### src/rtl/demux_to_channels_if.sv
// demux_to_channels_if
//   Handshake/data bundle between a single-stream producer and the
//   channel demux.
//   master : producer side (drives start/start_ch/num_beats/in_valid/in_data)
//   slave  : demux side    (drives in_ready/data_out/ch_valid/busy/done)
//   Parameters: DW (lane width), Outputs (lane count),
//               Sel_Width (pointer width), Cnt_Width (beat count width).
interface demux_to_channels_if #(
  parameter int DW        = 16,
  parameter int Outputs   = 32,
  parameter int Sel_Width = 5,
  parameter int Cnt_Width = 6
);
  logic                   start;
  logic [Sel_Width-1:0]   start_ch;
  logic [Cnt_Width-1:0]   num_beats;
  logic                   in_valid;
  logic [DW-1:0]          in_data;
  logic                   in_ready;
  logic [DW*Outputs-1:0]  data_out;
  logic [Outputs-1:0]     ch_valid;
  logic                   busy;
  logic                   done;

  modport master (
    output start, start_ch, num_beats, in_valid, in_data,
    input  in_ready, data_out, ch_valid, busy, done
  );

  modport slave (
    input  start, start_ch, num_beats, in_valid, in_data,
    output in_ready, data_out, ch_valid, busy, done
  );
endinterface

### src/rtl/demux_to_channels.sv
// demux_to_channels
//   Distributes one serial DW-bit stream across Outputs parallel lanes.
//   Each accepted beat lands in the lane named by an auto-incrementing
//   pointer; lanes hold until overwritten.
//   Ports:
//     clk  - rising-edge clock
//     rst  - asynchronous active-high reset
//     bus  - demux_to_channels_if.slave (start/start_ch/num_beats,
//            in_valid/in_data/in_ready, data_out, ch_valid, busy, done)
//   Optional build macro: DEMUX_CLEAR_ON_START_EN - a start honoured in
//   IDLE also zeroes every lane on the same edge.

// One lane register: write beats, optional bulk clear.
module demux_lane #(
  parameter int DW = 16
) (
  input  logic          clk,
  input  logic          rst,
  input  logic          i_clr,
  input  logic          i_we,
  input  logic [DW-1:0] i_data,
  output logic [DW-1:0] o_data
);
  logic [DW-1:0] r_data;

  // Clear and write never coincide: clear only on start in IDLE, writes only in RUN.
  always_ff @(posedge clk or posedge rst) begin
    if (rst)        r_data <= '0;
    else if (i_we)  r_data <= i_data;
    else if (i_clr) r_data <= '0;
  end

  assign o_data = r_data;
endmodule

module demux_to_channels #(
  parameter int DW        = 16,
  parameter int Outputs   = 32,
  parameter int Sel_Width = 5,
  parameter int Cnt_Width = 6
) (
  input logic               clk,
  input logic               rst,
  demux_to_channels_if.slave bus
);
  typedef enum logic [1:0] {S_IDLE, S_RUN, S_DONE} state_t;

  state_t                     r_state, w_next;
  logic [Sel_Width-1:0]       r_ptr;
  logic [Cnt_Width-1:0]       r_cnt;
  logic [Outputs-1:0]         r_ch_valid;
  logic [Outputs-1:0]         w_we;
  logic [Outputs-1:0][DW-1:0] w_lanes;
  logic                       w_in_ready, w_busy, w_done;
  logic                       w_start, w_accept, w_clr;
  logic [Sel_Width-1:0]       w_load_ptr;
  logic [Cnt_Width-1:0]       w_load_cnt;

  assign w_start  = bus.start && (r_state == S_IDLE);
  assign w_accept = bus.in_valid && w_in_ready;

  // Out-of-range first lane falls back to lane 0; oversize bursts clamp to one pass.
  assign w_load_ptr = (32'(bus.start_ch) >= Outputs) ? '0 : bus.start_ch;
  assign w_load_cnt = (32'(bus.num_beats) > Outputs) ? Cnt_Width'(Outputs) : bus.num_beats;

`ifdef DEMUX_CLEAR_ON_START_EN
  assign w_clr = w_start;
`else
  assign w_clr = 1'b0;
`endif

  always_ff @(posedge clk or posedge rst) begin
    if (rst) r_state <= S_IDLE;
    else     r_state <= w_next;
  end

  always_comb begin
    w_next     = r_state;
    w_in_ready = 1'b0;
    w_busy     = 1'b0;
    w_done     = 1'b0;
    case (r_state)
      S_IDLE: begin
        if (bus.start) w_next = (w_load_cnt == '0) ? S_DONE : S_RUN;
      end
      S_RUN: begin
        w_in_ready = 1'b1;
        w_busy     = 1'b1;
        if (bus.in_valid && (r_cnt == Cnt_Width'(1))) w_next = S_DONE;
      end
      S_DONE: begin
        w_busy = 1'b1;
        w_done = 1'b1;
        w_next = S_IDLE;
      end
      default: w_next = S_IDLE;
    endcase
  end

  // Pointer and remaining-beat counter.
  always_ff @(posedge clk or posedge rst) begin
    if (rst) begin
      r_ptr <= '0;
      r_cnt <= '0;
    end else if (w_start) begin
      r_ptr <= w_load_ptr;
      r_cnt <= w_load_cnt;
    end else if (w_accept) begin
      // Explicit wrap so Outputs need not be a power of two.
      r_ptr <= (r_ptr == Sel_Width'(Outputs - 1)) ? '0 : r_ptr + Sel_Width'(1);
      r_cnt <= r_cnt - Cnt_Width'(1);
    end
  end

  // Strobe is the registered write-enable vector: zero on any non-accept cycle.
  always_ff @(posedge clk or posedge rst) begin
    if (rst) r_ch_valid <= '0;
    else     r_ch_valid <= w_we;
  end

  for (genvar gi = 0; gi < Outputs; gi++) begin : g_lane
    assign w_we[gi] = w_accept && (r_ptr == Sel_Width'(gi));
    demux_lane #(.DW(DW)) u_lane (
      .clk    (clk),
      .rst    (rst),
      .i_clr  (w_clr),
      .i_we   (w_we[gi]),
      .i_data (bus.in_data),
      .o_data (w_lanes[gi])
    );
  end

  assign bus.data_out = w_lanes;
  assign bus.ch_valid = r_ch_valid;
  assign bus.in_ready = w_in_ready;
  assign bus.busy     = w_busy;
  assign bus.done     = w_done;
endmodule
### src/flat_wrapper.sv
// flat-port wrapper written by rule: the top's interface ports become plain ports
module demux_to_channels_flat 
#(
  parameter int DW        = 16,
  parameter int Outputs   = 32,
  parameter int Sel_Width = 5,
  parameter int Cnt_Width = 6
)
  (clk, rst, bus_start, bus_start_ch, bus_num_beats, bus_in_valid, bus_in_data, bus_in_ready, bus_data_out, bus_ch_valid, bus_busy, bus_done);
  demux_to_channels_if #(.DW(DW), .Outputs(Outputs), .Sel_Width(Sel_Width), .Cnt_Width(Cnt_Width)) bus_i ();
  input logic clk;
  input logic rst;
  input wire logic [$bits(bus_i.start)-1:0] bus_start;
  input wire logic [$bits(bus_i.start_ch)-1:0] bus_start_ch;
  input wire logic [$bits(bus_i.num_beats)-1:0] bus_num_beats;
  input wire logic [$bits(bus_i.in_valid)-1:0] bus_in_valid;
  input wire logic [$bits(bus_i.in_data)-1:0] bus_in_data;
  output wire logic [$bits(bus_i.in_ready)-1:0] bus_in_ready;
  output wire logic [$bits(bus_i.data_out)-1:0] bus_data_out;
  output wire logic [$bits(bus_i.ch_valid)-1:0] bus_ch_valid;
  output wire logic [$bits(bus_i.busy)-1:0] bus_busy;
  output wire logic [$bits(bus_i.done)-1:0] bus_done;
  assign bus_i.start = bus_start;
  assign bus_i.start_ch = bus_start_ch;
  assign bus_i.num_beats = bus_num_beats;
  assign bus_i.in_valid = bus_in_valid;
  assign bus_i.in_data = bus_in_data;
  assign bus_in_ready = bus_i.in_ready;
  assign bus_data_out = bus_i.data_out;
  assign bus_ch_valid = bus_i.ch_valid;
  assign bus_busy = bus_i.busy;
  assign bus_done = bus_i.done;
  demux_to_channels #(.DW(DW), .Outputs(Outputs), .Sel_Width(Sel_Width), .Cnt_Width(Cnt_Width)) u_core (.clk(clk), .rst(rst), .bus(bus_i));
endmodule
### config.mk
export PLATFORM = ihp-sg13g2
export DESIGN_NAME = demux_to_channels_flat
export DESIGN_NICKNAME = d
export VERILOG_FILES = /design/src/rtl/demux_to_channels_if.sv /design/src/rtl/demux_to_channels.sv /design/src/flat_wrapper.sv
export SDC_FILE = /design/constraint.sdc
export NUM_CORES = 1
export LEC_CHECK = 0
export BUFFER_PORTS_ARGS = -buffer_cell sg13g2_buf_2
export CORE_AREA = 18 18 284 287
export CTS_CLUSTER_DIAMETER = 60
export DETAILED_ROUTE_END_ITERATION = 10
export DIE_AREA = 0 0 302 305
export HOLD_SLACK_MARGIN = 0.02
export MAX_ROUTING_LAYER = Metal4
export PLACE_DENSITY = 0.9
export REMOVE_ABC_BUFFERS = 1
export SYNTH_ARGS = -nofsm -noshare
export SYNTH_HDL_FRONTEND = slang
export SYNTH_SLANG_ARGS = --single-unit
### constraint.sdc
create_clock -name clk -period 18.5 [get_ports clk]
set_input_delay 1.85 -clock clk [delete_from_list [all_inputs] [get_ports clk]]
set_output_delay 1.85 -clock clk [all_outputs]
set_load 0.02 [all_outputs]
==> results of run 1 <==
-- through the flow --
step           utilization [%]  instances  area, sq um
6_report                  70.3       2112        49400
5_1_grt                   70.3       2112        49400
4_1_cts                   70.3       2112        49400
3_5_place_dp              63.9       2006        44900
3_3_place_gp              63.9       2006        44900
2_1_floorplan                -       1195        37900
-- worst max-delay path: cells and delay by family --
family,cells,cell delay [ns]
buf+inv,10,2.10
-- synthesized netlist by cell type, types with 2 or more instances --
library cell  number
a22oi_1            3
buf_16            19
nor3_1            12
a21o_1             2
or2_1              5
a221oi_1           2
buf_2             10
nand2_1            7
nor3_2            29
nand2b_1           6
nor2_1            10
mux2_1           512
buf_8             46
nor2b_1            7
nand3b_1           5
inv_1              9
nand3_1            4
dfrbpq_1         557
a21oi_1            6
xnor2_1            2
o21ai_1           11
buf_4              7
nor4_1             4
buf_1             69
-- sequential cells by signal, summed over array words and instances, names as in the netlist --
register                     count
u_core.r_ptr                     5
u_core.r_cnt                     6
u_core.r_state                   2
u_core.bus.ch_valid             32
u_core.g_lane.u_lane.o_data    512
-- power by group --
| part | total [uW] | internal (uW) | switching (uW) |
|---|---|---|---|
| clock | 1150 | 778 | 372 |
| combinational | 1080 | 486 | 592 |
| sequential | 2530 | 2310 | 228 |
| total | 4760 | 3570 | 1190 |
-- final cells by class --
| type | count | area (sq um) | share of cell area [%] |
|---|---|---|---|
| Sequential cell | 557 | 27300 | 55.2 |
| Multi-Input combinational cell | 629 | 10600 | 21.5 |
| Timing Repair Buffer | 811 | 6930 | 14.0 |
| Clock buffer | 100 | 4490 | 9.09 |
| Inverter | 9 | 49.0 | 0.0992 |
| Clock inverter | 6 | 47.2 | 0.0955 |
-- how the worst min path moves through the flow --
stage / to / slack, ns / cells after the start
finish: u_core.g_lane[23].u_lane.o_data[7] / 0.31 / 1
global route: u_core.g_lane[23].u_lane.o_data[7] / 0.32 / 1
CTS: u_core.g_lane[23].u_lane.o_data[7] / 0.32 / 1
detailed placement: u_core.g_lane[23].u_lane.o_data[7] / 0.31 / 1
global placement: u_core.r_cnt[5] / 0.30 / 2
floorplan: u_core.r_cnt[5] / 0.28 / 2
-- kinds of logic (layout without fill, tap and decap cells) --
group | count (synthesis) | count (layout) | synth area share, %
flops | 557 | 557 | 67.3
compound gates | 24 | 24 | 0.594
mux | 512 | 512 | 22.9
xor+xnor | 2 | 2 | 0.0716
buf+inv | 160 | 926 | 6.63
simple gates | 91 | 91 | 2.56
-- per-layer routing --
layer	up-vias	GRT usage [%]	part of all wire, %
Metal4	0	0.520	2.8
Metal5	-	-	0
Metal2	7230	32.6	52
Metal3	326	22.0	46
Metal1	6630	-	-
-- cells in the final DEF (no fill, tap or decap), types with 3 or more instances in the layout --
cell type,netlist,routed
a21oi_1,6,6
a22oi_1,3,3
buf_1,69,234
buf_16,19,98
buf_2,10,577
dfrbpq_1,557,557
inv_1,9,11
mux2_1,512,512
nand2_1,7,7
nand2b_1,6,6
nand3_1,4,4
nand3b_1,5,5
nor2_1,10,10
nor2b_1,7,7
nor3_1,12,12
nor3_2,29,29
nor4_1,4,4
o21ai_1,11,11
or2_1,5,5
==> summary.txt, run 1 <==
DP HPWL: 75400 um
r2r endpoint: u_core.g_lane[9].u_lane.o_data[13]
hold-fix buffers at CTS: 0
final WL: 99100 um
die width: 302 um
num rows: 70
routability cong.: 0.766
CP max FO: 8
IO buf count: 577
FF-to-FF path depth: 10
sequential area share after synthesis: 67.3%
io pins: 578
post-CTS sizing: 0
max-cap check violation count: 0
GRT Overall Usage: 18.6%
synth-to-layout area growth: 21.8%
crit path DAT: 3.95 ns
Critical Path End: u_core.g_lane[4].u_lane.o_data[1]
Worst path max stage delay: 0.26 ns
Fin Hold WS: 0.313 ns
clock tree sinks: 557
full die area: 92100 sq um
CTS Buffer Depth: 3
post-route minimum period: 3.72 ns
worst slack, placed: 14.42 ns
max-fanout violation count: 1
FILL cells: 2570
Top cell by count, worst path: buf_1
Worst Path Required: 18.74 ns
worst setup margin: 14.78 ns
Post-CTS Setup Bufs: 0
Least-Margin Pin Slew: 0.586 ns
initial antenna violation count: 0
worst skew pair latency: 0.41 ns
Overflow after GRT: 0
cell chain of the critical path: buf_2 -> inv_1 -> buf_1 -> buf_1 -> buf_1 -> buf_1 -> buf_1 -> buf_1 -> buf_1 -> buf_1
Most used DFF post-synth: dfrbpq_1
Hold Path Origin: u_core.g_lane[23].u_lane.o_data[7]
Max rail drop VDD: 1.20 mV
crit path kind: input pin to asynchronous set/reset pin
slowest cell on the critical path: buf_1
Leak Pwr: 1.79 uW
wire length on Metal2: 51200 um
drt via density: 6.72
Max H-tree Level: 4
total CTS buffers: 90
final slew viol count: 0
fin crit share: 20.1%
tap cells: 0
TNS Setup: 0 ns
pin count of the biggest net entering global routing: 17
crit path from: rst
status: complete, but fails checks
reg-to-reg critical path startpoint: u_core.r_state[1]
distinct cell type count after synthesis: 26
Metal4 Wirelength: 2770 um
synth top area cells: dfrbpq_1, mux2_1, buf_8, buf_16, buf_1
slew margin rel.: 76.6%
share of the synthesized area in the top cell type: 67.3%
clock slew seen by the registers of the worst setup and hold paths: 0.02 ns
CTS tree: done
antenna-violating nets left: 0
Initial Util: 57.8%
CTS Root Cell: buf_8
final setup fails: 0
RSZ-0062 raised after global routing: false
Post-Syn Instances: 1346
CP startpoint kind: input pin
core area: 70200 sq um
fmax: 269 MHz
synth warn: 1
WL Metal3: 45200 um
via count: 14200
Nets: 2129
largest area contributor in the netlist: dfrbpq_1
Post-Syn Area: 40600 sq um
CP Capture Type: asynchronous set/reset pin
Die Y: 305 um
Hold Path Class: flip-flop to flip-flop
Mapped Avg Cell Area: 30.1 sq um
failing checks: max-fanout violations
share of layout cells above drive strength 1: 33.7%
synthesized flop and latch total: 557
antenna fix cells: 0
final hold violations: 0
R2R setup slack: 16.03 ns
Avg WL per Cell: 46.9 um
first-pass GRT wire length: 139000 um
drt first-iter violations: 856
PwrDens: 96.4 nW/um^2
vias in the first global route: 15200
DRC: 0
TritonRoute pass-1 iters: 5
overall power: 4760 uW
Final Skew: 0.00725 ns
Power figures use the tool's default switching activity.
==> inputs of run 2 (changes only) <==
CORE_AREA = 18 18 310 313   (was 18 18 284 287)
DIE_AREA = 0 0 328 331   (was 0 0 302 305)
PLACE_DENSITY = 0.8   (was 0.9)
clock period = 3.1 ns   (was 18.5 ns; I/O delays follow)
==> run 2 against run 1 <==
Compared with the run above: the flow still finishes with violations (max-fanout violations); clock power grew to 5.9 times the previous value; core utilization shrank 12 points; register-to-register slack got worse by 15 ns; wire length increased by 0.53%; largest cell class unchanged; power rose to 5.9 times the previous value; via count decreased by 2.8%; highest routed layer unchanged; flip-flop and latch count stayed put; clock skew up 0.022 ns.
==> summary.txt, run 2 (same netlist as run 1, synthesis figures left out) <==
crit path kind: flip-flop to flip-flop
Top cell by count, worst path: buf_1
post-CTS sizing: 0
DP HPWL: 77200 um
PwrDens: 572 nW/um^2
max FFs per register: 512
Max H-tree Level: 4
core area: 84800 sq um
DRC: 0
fmax: 503 MHz
IO buf count: 577
slew margin rel.: 72.9%
WL Metal3: 46900 um
RSZ-0062 raised after global routing: false
via count: 13800
routability cong.: 0.763
fin crit share: 64.1%
max-cap check violation count: 0
hold-fix buffers at CTS: 0
share of layout cells above drive strength 1: 33.7%
synth-to-layout area growth: 22.0%
first-pass GRT wire length: 139000 um
Worst path max stage delay: 0.28 ns
critical path buffer and inverter count: 3
status: complete, but fails checks
Leak Pwr: 2.66 uW
Hold Path Class: input pin to flip-flop
final slew viol count: 0
final setup fails: 0
CTS tree: done
full die area: 109000 sq um
area of the multi-input gates: 10600 sq um
Avg WL per Cell: 46.8 um
initial antenna violation count: 0
TNS Setup: 0 ns
final hold violations: 0
Post-CTS Setup Bufs: 0
Metal4 Wirelength: 2090 um
final WL: 99600 um
die width: 328 um
commonest non-fill, non-tap cell in the layout: buf_2
vias in the first global route: 15000
GRT Overall Usage: 16.1%
TritonRoute pass-1 iters: 5
CP startpoint kind: flip-flop
Die Y: 331 um
Worst Path Required: 3.29 ns
num rows: 77
Initial Util: 47.8%
Overflow after GRT: 0
clock tree sinks: 557
Nets: 2141
wire length on Metal2: 50600 um
FILL cells: 3873
Final Skew: 0.0294 ns
worst skew pair latency: 0.34 ns
clock slew seen by the registers of the worst setup and hold paths: 0.02 ns
slowest cell on the critical path: nor3_2
drt first-iter violations: 779
antenna fix cells: 0
post-route minimum period: 1.99 ns
CP max FO: 8
io pins: 578
tap cells: 0
failing checks: max-fanout violations
cell chain of the critical path: nand3b_1 -> or2_1 -> buf_1 -> nor3_2 -> buf_1 -> buf_1 -> mux2_1
total CTS buffers: 90
Least-Margin Pin Slew: 0.680 ns
Reg area: 27300 sq um
most frequent cells in the layout: buf_2, dfrbpq_1, mux2_1
max-fanout violation count: 1
CP Capture Type: flip-flop
crit path DAT: 2.18 ns
antenna-violating nets left: 0
drt via density: 6.48
Top delay family on crit path: buffers and inverters
Fin Hold WS: 0.148 ns
Max rail drop VDD: 23.2 mV
CTS Buffer Depth: 3
pin count of the biggest net entering global routing: 17
CTS Root Cell: buf_16
run 2: changes by cell type in the layout (fill, tap and decap cells not counted), sizes merged:
| cell | previous run | this run |
|---|---|---|
| buf | 911 | 923 |
| inv | 15 | 19 |
run 2: layout make-up:
cell class / instances / share of cell area, %
Sequential cell: 557 / 55.1
Multi-Input combinational cell: 629 / 21.4
Timing Repair Buffer: 823 / 14.2
Clock buffer: 100 / 9.03
Clock inverter: 10 / 0.139
Inverter: 9 / 0.0989
run 2: worst reg2reg max path: stages, from the launching register on:
cell and delay [ns]:
dfrbpq_1 0.24, nand3b_1 0.16, or2_1 0.24, buf_1 0.26, nor3_2 0.28, buf_1 0.22
buf_1 0.25, mux2_1 0.22
run 2: routing by layer:
metal   vias up  GRT usage (%)  part of all wire, %
Metal1     6662              -                    -
Metal2     6887           27.3                   51
Metal3      242           19.5                   47
Metal5        -              -                    0
Metal4        0          0.340                  2.1
run 2: power by group:
group | internal [uW] | switching, uW | total [uW]
Clock | 4620 | 2200 | 6820
Sequential | 13800 | 1350 | 15100
Combinational | 2900 | 3490 | 6390
run 2: final timing paths:
path                                                 endpoint  cells after the start  slack, ns         startpoint
max                        u_core.g_lane[17].u_lane.o_data[8]                      7       1.11  u_core.r_state[0]
min                                           u_core.r_ptr[2]                      3       0.15    bus_start_ch[2]
max reg2reg                u_core.g_lane[17].u_lane.o_data[8]                      7       1.11  u_core.r_state[0]
min reg2reg                                   u_core.r_cnt[5]                      2       0.31    u_core.r_cnt[5]
max in group asynchronous  u_core.g_lane[23].u_lane.o_data[1]                      6       1.65                rst
min in group asynchronous  u_core.g_lane[2].u_lane.o_data[12]                      3       0.67                rst
run 2: per-stage QoR:
step                      worst slack [ns]  cell area (sq um)  utilization [%]  instances  power [uW]
after floorplan                      -6.77              37900                -       1195       18400
after global placement                1.12              45000             53.0       2018       21300
after detailed placement              1.07              45000             53.0       2018       21500
after CTS                             1.07              49500             58.4       2128       28300
after global routing                 0.891              49500             58.4       2128       29100
final                                 1.11              49500             58.4       2128       28300
==> inputs of run 3 (changes only) <==
clock period = 1.8 ns   (was 3.1 ns; I/O delays follow)
==> run 3 against run 2 <==
Compared with the run above: the flow still finishes with violations (max-fanout violations); die area unchanged; setup slack lost 1.1 ns; non-clock buffer count rose by 102; cell area grew 3.1%; clock power increased by 76%; flip-flop and latch count is the same; critical path depth grew 1; sequential share of layout area is 1.7 points lower; largest power group unchanged.
==> summary.txt, run 3 (same netlist as run 1, synthesis figures left out) <==
tap cells: 0
Max H-tree Level: 4
Sw Pwr: 12100 uW
pin count of the biggest net entering global routing: 17
DP Area: 45800 sq um
max-cap check violation count: 0
failing checks: max-fanout violations
Fin Hold WS: 0.109 ns
die width: 328 um
PwrDens: 963 nW/um^2
max-fanout violation count: 1
drt first-iter violations: 831
CP startpoint kind: input pin
TritonRoute pass-1 iters: 5
fmax: 556 MHz
final WL: 101000 um
Max rail drop VDD: 17.9 mV
antenna fix cells: 0
clock slew seen by the registers of the worst setup and hold paths: 0.02 ns
crit path DAT: 2.04 ns
Overflow after GRT: 0
io pins: 578
final setup fails: 0
first-pass GRT wire length: 139000 um
clock tree sinks: 557
GRT Overall Usage: 16.2%
Worst Path Required: 2.05 ns
vias in the first global route: 15100
cell chain of the critical path: dlygate4sd3_1 -> buf_2 -> nor2_1 -> dlygate4sd3_1 -> nand3_1 -> dlygate4sd3_1 -> a21oi_1 -> dlygate4sd3_1
Comb pwr share: 22.8%
Least-Margin Pin Slew: 0.440 ns
wire length on Metal2: 51700 um
Hold Path Class: input pin to flip-flop
CTS Root Cell: buf_16
post-route minimum period: 1.80 ns
share of power burned in registers: 52.8%
initial antenna violation count: 0
Metal4 Wirelength: 2600 um
IO buf count: 577
CP Capture Type: flip-flop
TNS Setup: 0 ns
Initial Util: 47.8%
sw frac: 24.6%
num rows: 77
slew margin rel.: 82.4%
share of layout cells above drive strength 1: 35.9%
CP max FO: 2
Top cell by count, worst path: dlygate4sd3_1
final slew viol count: 0
WL Metal3: 46800 um
Clock power frac: 24.3%
full die area: 109000 sq um
Pint: 37000 uW
worst skew pair latency: 0.36 ns
fin crit share: 99.9%
commonest non-fill, non-tap cell in the layout: buf_2
antenna-violating nets left: 0
CTS tree: done
synth-to-layout area growth: 25.9%
Final Instance Area: 51100 sq um
via count: 14100
DP HPWL: 78500 um
Die Y: 331 um
final hold violations: 0
slowest cell on the critical path: dlygate4sd3_1
routability cong.: 0.753
total CTS buffers: 91
status: complete, but fails checks
core area: 84800 sq um
Leak Pwr: 2.59 uW
Final Skew: 0.0554 ns
drt via density: 6.31
crit path kind: input pin to flip-flop
max FFs per register: 512
Nets: 2244
Worst path max stage delay: 0.41 ns
CTS Buffer Depth: 3
DRC: 0
most frequent cells in the layout: buf_2, dfrbpq_1, mux2_1
Avg WL per Cell: 45.3 um
-- run 3: cell types whose count changed in the layout (fill, tap and decap cells not counted), moves of 2 or more --
cell and change:
buf_2 +52, dlygate4sd3_1 +23, buf_8 +16, buf_4 +12
buf_16 +4, buf_1 -3, inv_1 +2, inv_2 -2
-- run 3: path summary, 6_finish.rpt --
path / from / endpoint / slack [ns] / depth (start not counted)
worst max register to register: u_core.r_state[0] / u_core.g_lane[6].u_lane.o_data[2] / 0.15 / 9
worst min-delay path: bus_num_beats[2] / u_core.r_cnt[2] / 0.11 / 3
max in group asynchronous: rst / u_core.r_ptr[4] / 0.79 / 5
min in group asynchronous: rst / u_core.g_lane[25].u_lane.o_data[1] / 0.55 / 3
worst min register to register: u_core.g_lane[16].u_lane.o_data[13] / u_core.g_lane[16].u_lane.o_data[13] / 0.31 / 1
worst max-delay path: bus_num_beats[3] / u_core.r_state[1] / 0.003 / 8
-- run 3: power by group through the flow --
stage | logic [uW] | registers (uW) | clock network [uW]
2_1_floorplan | 3300 | 28400 | 0
3_3_place_gp | 11000 | 25900 | 0
3_5_place_dp | 11200 | 26000 | 0
4_1_cts | 11300 | 25900 | 12000
5_1_grt | 11900 | 26300 | 12500
6_report | 11200 | 26000 | 12000
-- run 3: per-stage QoR --
stage          util (%)  power [uW]  setup WS, ns  instances
5_1_grt            60.2       50700       -0.0762       2231
2_1_floorplan         -       31700         -7.94       1195
3_3_place_gp       54.0       36900         0.116       2076
3_5_place_dp       54.0       37200        0.0481       2076
4_1_cts            59.5       49200         0.115       2191
6_report           60.2       49200       0.00267       2231
-- run 3: cell type report --
cell class	instances	area, sq um
clock inverters	9	54.4
multi-input cells	629	10600
inverters	9	49.0
repair buffers	925	8490
fillers	3806	33700
flip-flops and latches	557	27300
clock buffers	102	4580
-- run 3: critical path: cells and delay by family --
kind,cells,cell delay (ns)
AO/OA/AOI/OAI,1,0.07
AND/OR/NAND/NOR,2,0.15
buffers and inverters,5,1.64
-- run 3: what timing repair did --
action | in CTS | in global routing
hold buffers | 4 | 19
setup endpoints to repair | 0 | 235
hold endpoints to repair | 5 | 29
setup buffers | 0 | 21
gates resized for setup | 0 | 8
-- run 3: per-layer routing --
layer | GRT usage (%) | vias to the layer above | part of all wire [%]
Metal1 | - | 6874 | -
Metal2 | 27.7 | 6908 | 51
Metal3 | 19.5 | 285 | 46
Metal4 | 0.466 | 0 | 2.6
Metal5 | - | - | 0
